**config.mk**
```make
export PLATFORM = ihp-sg13g2
export DESIGN_NAME = lbp_img_host
export DESIGN_NICKNAME = d
export VERILOG_FILES = /design/src/rtl/lbp_img_host.sv
export SDC_FILE = /design/constraint.sdc
export NUM_CORES = 2
export LEC_CHECK = 0
export BUFFER_PORTS_ARGS = -buffer_cell sg13g2_buf_4
export CAP_MARGIN = 20
export CORE_ASPECT_RATIO = 0.75
export CORE_MARGIN = 20
export CORE_UTILIZATION = 58
export DETAILED_ROUTE_END_ITERATION = 7
export PLACE_DENSITY_LB_ADDON = 0.2
export SLEW_MARGIN = 20
export SYNTH_ARGS = -nofsm -noshare
export SYNTH_HDL_FRONTEND = slang
export SYNTH_SLANG_ARGS = --single-unit
```
**constraint.sdc**
```tcl
create_clock -name clk -period 22.5 [get_ports clk]
set_input_delay 3.375 -clock clk [delete_from_list [all_inputs] [get_ports clk]]
set_output_delay 3.375 -clock clk [all_outputs]
set_load 0.05 [all_outputs]
```
**src/rtl/lbp_img_host.sv**
```systemverilog
// Memory-side responder for the LBP engine: loads an image from a host stream, serves
// zero-latency pixel reads, captures result writes and streams the result buffer out.
module lbp_img_host #(
    parameter int ADDR_W = 6,
    parameter int DATA_W = 8
) (
    input  logic                clk,
    input  logic                reset,
    input  logic                load_valid,
    input  logic [DATA_W-1:0]   load_data,
    output logic                load_ready,
    output logic                gray_ready,
    input  logic                gray_req,
    input  logic [ADDR_W-1:0]   gray_addr,
    output logic [DATA_W-1:0]   gray_data,
    input  logic                lbp_write,
    input  logic [ADDR_W-1:0]   lbp_addr,
    input  logic [DATA_W-1:0]   lbp_data,
    input  logic                finish,
    output logic                out_valid,
    output logic [DATA_W-1:0]   out_data,
    output logic                out_last,
    input  logic                out_ready,
    output logic [ADDR_W:0]     wr_count,
    output logic                done
);

    localparam int DEPTH = 1 << ADDR_W;
    localparam logic [ADDR_W-1:0] LAST_ADDR = {ADDR_W{1'b1}};

    // Handshakes: a byte/beat transfers on a rising edge where valid and ready are both high;
    // valid without ready is simply ignored, and ready never depends on valid.
    typedef enum logic [1:0] {
        ST_LOAD  = 2'd0,
        ST_SERVE = 2'd1,
        ST_DUMP  = 2'd2,
        ST_DONE  = 2'd3
    } state_t;

    state_t state, state_nxt;

    logic [DATA_W-1:0] img [DEPTH];
    logic [DATA_W-1:0] res [DEPTH];
    logic [ADDR_W-1:0] ld_ptr;
    logic [ADDR_W-1:0] dp_ptr;

    logic load_hs, dump_hs, res_we;

    assign load_hs = (state == ST_LOAD) && load_valid;
    assign dump_hs = (state == ST_DUMP) && out_ready;
    assign res_we  = (state == ST_SERVE) && lbp_write;

    always_ff @(posedge clk or posedge reset) begin
        if (reset) state <= ST_LOAD;
        else       state <= state_nxt;
    end

    always_comb begin
        state_nxt = state;
        case (state)
            ST_LOAD:  if (load_hs && ld_ptr == LAST_ADDR) state_nxt = ST_SERVE;
            ST_SERVE: if (finish) state_nxt = ST_DUMP;
            ST_DUMP:  if (dump_hs && dp_ptr == LAST_ADDR) state_nxt = ST_DONE;
            ST_DONE:  state_nxt = ST_DONE;
            default:  state_nxt = ST_LOAD;
        endcase
    end

    always_comb begin
        load_ready = (state == ST_LOAD) && !reset;
        gray_ready = (state == ST_SERVE);
        gray_data  = '0;
        if (state == ST_SERVE && gray_req) gray_data = img[gray_addr];
        out_valid  = (state == ST_DUMP);
        out_data   = '0;
        out_last   = 1'b0;
        if (state == ST_DUMP) begin
            out_data = res[dp_ptr];
            out_last = (dp_ptr == LAST_ADDR);
        end
        done = (state == ST_DONE);
    end

    // Pointers wrap naturally on their final handshake, which is also the phase transition.
    always_ff @(posedge clk or posedge reset) begin
        if (reset) begin
            ld_ptr   <= '0;
            dp_ptr   <= '0;
            wr_count <= '0;
        end else begin
            if (load_hs) ld_ptr <= ld_ptr + 1'b1;
            if (dump_hs) dp_ptr <= dp_ptr + 1'b1;
            if (res_we && wr_count != {(ADDR_W+1){1'b1}}) wr_count <= wr_count + 1'b1;
        end
    end

    always_ff @(posedge clk or posedge reset) begin
        if (reset) begin
            for (int i = 0; i < DEPTH; i++) img[i] <= '0;
        end else if (load_hs) begin
            img[ld_ptr] <= load_data;
        end
    end

    always_ff @(posedge clk or posedge reset) begin
        if (reset) begin
            for (int i = 0; i < DEPTH; i++) res[i] <= '0;
        end else if (res_we) begin
            res[lbp_addr] <= lbp_data;
        end
    end

endmodule

```
Yosys cells after proc, flatten, opt, wreduce, memory -nomap -nowiden

Index checks and enable logic that the tools add are counted.

Register bits: 1045
Latch bits: 0
Bits in writable memories: 0
Bits in read-only memories: 0
Bits of input ports: 35
Output and inout port bits: 28
Logic and storage cells: 186
Memories: 0

$add $sub $neg: 3
Multiply operators: 0
Div/mod/pow operators: 0
Magnitude comparators: 6
Equal/unequal tests: 9
Shifts and indexed selects: 0
Muxes and demuxes: 19
Bitwise operators: 4
Reductions and logical operators: 13

Operator list:

| operator            | count |
|---|---|
| $bwmux 512          | 2 |
| $bmux 8 s6          | 2 |
| $demux 8 s6         | 2 |
| $mux 8              | 8 |
| $ge 7x7->1 const B  | 4 |
| $not 6->7           | 4 |
| $lt 7x1->1 const B  | 2 |
| $add 6x1->6 const B | 2 |
| $eq 6x6->1 const B  | 2 |
| $logic_and 1x1->1   | 10 |
| $pmux 2 s4          | 1 |
| $add 7x1->7 const B | 1 |
| $ne 7x7->1 const B  | 1 |
| $mux 2              | 3 |
| $ne 2x1->1 const B  | 3 |
| $eq 2x2->1 const B  | 2 |
| $reduce_and 3->1    | 1 |
| $eq 2x1->1 const B  | 1 |
| $logic_not 2->1     | 1 |
| $logic_not 1->1     | 1 |
| $mux 1              | 1 |

Depth between registers and ports, before layout

Word-level depth: 6
Depth in mapped cells: 11

Worst setup path after synthesis

No wires, ideal clock.

Path kind: input-to-output
From: in gray_addr[0]
To: out gray_data[4]
Data arrival time: 4.844 ns
Path slack: 14.281 ns
Cell stages on the path: 7
Path through: buf_2 -> buf_4 -> buf_4 -> mux4_1 -> mux4_1 -> nor3_1 -> nor4_1

Cells in the longest elaborated chain, start to end: 5

RTL lines:

| item                                      | RTL line | text |
|---|---|---|
| start: declaration                        | 14       | `input logic [ADDR_W-1:0] gray_addr,` |
| $not 6->7 (implied by the code)           | 73       | `if (state == ST_SERVE && gray_req) gray_data = img[gray_addr];` |
| $bmux 8 s6                                | 73       |  |
| $mux 8 (implied by the code) (2 in a row) | 73       |  |
| $mux 8                                    | 73       |  |
| end: declaration                          | 15       | `output logic [DATA_W-1:0] gray_data,` |

No other way between the ends. The select of a mux whose other input is x is not followed.

Worst setup path after layout

Ends and elaborated chain as after synthesis.

==> reports/qor.yml <==
floorplan:
  initial_core_util: 0.5872
  die_y_um: 380.2
  dieWidth_um: 493.6
  rows: 89
  dieArea_um2: 187700
  nWellTaps: 0
  core_area_um2: 152400
  io_pins: 63
setup_path:
  r2r_start: "state[0]"
  critPathSlowestCell: "buf_1"
  cp.arrival_ns: 5.97
  cp-start-kind: "input port"
  crit_top_cell: "buf_1"
  crit_path_max_incr_delay_ns: 0.36
  crit_start: "gray_addr[0]"
  critPathRequiredTime_ns: 19.12
  crit_type: "input port to primary output"
  reg2reg_slack_ns: 19.74
  setup.worst_path.end_class: "primary output"
  cp_max_fo: 8
  worstPathCellList: "buf_4 > buf_1 > buf_1 > buf_1 > buf_1 > mux4_1 > mux4_1 > and2_1 > a21oi_1 > and2_1 > nor4_1 > buf_4"
cts:
  cts-root-buf: "buf_16"
  cts_setup_buffers: 0
  ctsLongestPathBuffers: 4
  path_clk_slew_ns: 0.02
  cts_buffers: 180
  cts_tree: "done"
  insertion_delay_ns: 0.41
  clock-sinks: 1045
  ctsHoldBuffers: 0
  cts_max_level: 5
  cts_resized: 0
sta:
  min_period_ns: 9.344
  whs_ns: 0.2941
  rsz0062_at_grt: "no"
  worst_slack_ns: 13.16
  finalHoldViolCount: 0
  setup_violations: 0
  final.setup_skew_ns: 0.01331
  slew_headroom: 0.6676
  finalCritPeriodShare: 0.4153
  worst_slew_pin_slew_ns: 0.8334
  drv_fanout: 1
  max_freq_mhz: 107.0
  drv_slew: 0
  tns_ns: 0
route:
  metal4_length_mm: 2.448
  drt_iter0_drc: 1245
  drt.antenna.violating_nets: 0
  vias: 28076
  wire_per_inst_um: 49.51
  vias_per_cell: 7.827
  wl_metal3_mm: 94.32
  drc: 0
  finalWirelength_mm: 177.6
  first_pass_iters: 5
  wl_metal2_mm: 80.47
global_routing:
  grt_first_pass_wirelength_mm: 262.4
  grt_max_degree: 17
  grt_usage: 0.1207
  grt_pass1_vias: 31535
  antenna_found_initial: 0
  grt-ovfl-total: 0
run:
  maxCapViolations: 0
synthesis:
  yosysSeqAreaShare: 0.5719
  yosys_warnings: 1
  syn_area_um2: 89520
  syn_area_per_cell_um2: 27.26
  ys_types: 36
  ys_ff_latch: 1045
  syn-num-nets: 3319
  netlist_instances: 3284
finish:
  fin_nets: 3620
  diodes: 0
  drive_above_1_share: 0.07862
  synthToLayoutAreaGrowth_pct: 9.454
  final_cell_count_no_fill: 3587
place:
  io_buffers: 62
  dp_cells: 3403
  place.gp.congestion: 0.5478
  hpwl_mm: 132.8
  place_ws_ns: 13.16
power:
  p_leak_nw: 4225
  ir_worst_vdd_v: 0.0006886
  power_density_nw_per_um2: 56.80
outcome:
  outcome: "finished, violations left"
  violations: "fanout limit"
min_path:
  worstHoldStart: "wr_count[4]"
  hold_class: "flip-flop to flip-flop"
[Yosys cell counts (all sizes together)]
library cell | instances | area share
mux2 | 1063 | 0.22
nor4 | 8 | 0.00097
nor2b | 27 | 0.0029
nand2b | 46 | 0.0047
or2 | 14 | 0.0014
buf | 388 | 0.045
o21ai | 49 | 0.0050
nand3 | 45 | 0.0046
nand3b | 2 | 0.00028
or4 | 1 | 0.00016
and2 | 10 | 0.0010
a221oi | 16 | 0.0026
nand2 | 63 | 0.0055
xnor2 | 13 | 0.0021
and3 | 4 | 0.00057
nand4 | 7 | 0.00085
dfrbpq | 1045 | 0.57
or3 | 1 | 0.00014
and4 | 2 | 0.00032
mux4 | 271 | 0.12
nor3 | 24 | 0.0024
a21o | 7 | 0.00099
inv | 15 | 0.0010
nor2 | 125 | 0.011
a22oi | 19 | 0.0023
xor2 | 4 | 0.00065
a21oi | 15 | 0.0015
[metrics by stage]
step                  util  instance area (um^2)  total power, mW
floorplan                -                 89520            3.776
global placement    0.5881                 89650            3.788
detailed placement  0.5881                 89650            3.803
CTS                 0.6427                 97980            5.552
global route        0.6427                 97980            5.682
finish              0.6427                 97980            5.565
[placed cells by master, fill, tap and decap left out, types with 45 or more instances in the layout]
cell	netlist	routed
mux4_1	271	271
nor2_1	109	109
dfrbpq_1	1045	1045
mux2_1	1063	1063
buf_4	97	62
nand2_1	54	54
buf_1	155	445
nand2b_1	46	46
buf_16	1	183
nand3_1	45	45
o21ai_1	49	49
[cell type report]
class / instances / area [um^2]
fill: 6258 / 54460
sequential: 1045 / 51190
inverter: 15 / 90.72
multi-input combinational: 1836 / 34240
timing repair buffer: 507 / 4130
clock buffer: 184 / 8324
[registers in the layout (all words and copies together) (netlist names)]
register and cells:
wr_count 7, ld_ptr 6, img 512, res 512
state 2, dp_ptr 6
[kinds of logic after synthesis]
family                    Yosys count  synth area share
AOI/OAI and AO/OA                 106           0.01238
xor gates and xnor gates           17          0.002757
DFF                              1045            0.5719
and+or+nand+nor                   379           0.03655
buffers and inverters             403           0.04561
muxes                            1334            0.3308
[critical path: cells and delay by family]
kind                   cells  cell delay [ns]
AO/OA/AOI/OAI              1             0.03
multiplexers               2             0.50
AND/OR/NAND/NOR            3             0.37
buffers and inverters      6             1.67
[layer usage]
metal   up-vias  part of all wire  track usage
Metal3      365              0.53       0.2327
Metal1    13688                 -            -
Metal5        -            0.0019    0.0004846
Metal2    14009              0.45       0.2488
Metal4       14             0.014     0.001293
[worst paths after layout]
path	endpoint	cells after the start
worst max-delay path	gray_data[4]	12
worst min-delay path	wr_count[4]	1
worst min register to register	wr_count[4]	1
worst max register to register	res[137]	6
max in group asynchronous	res[354]	10
min in group asynchronous	img[243]	2
[power by group]
| part | total (mW) | internal, mW | switching (mW) |
|---|---|---|---|
| clock | 1.76 | 1.19 | 0.574 |
| combinational | 0.729 | 0.442 | 0.287 |
| sequential | 3.07 | 2.94 | 0.136 |
| total | 5.56 | 4.56 | 0.997 |
No activity file was read; power rests on OpenSTA's default activity.
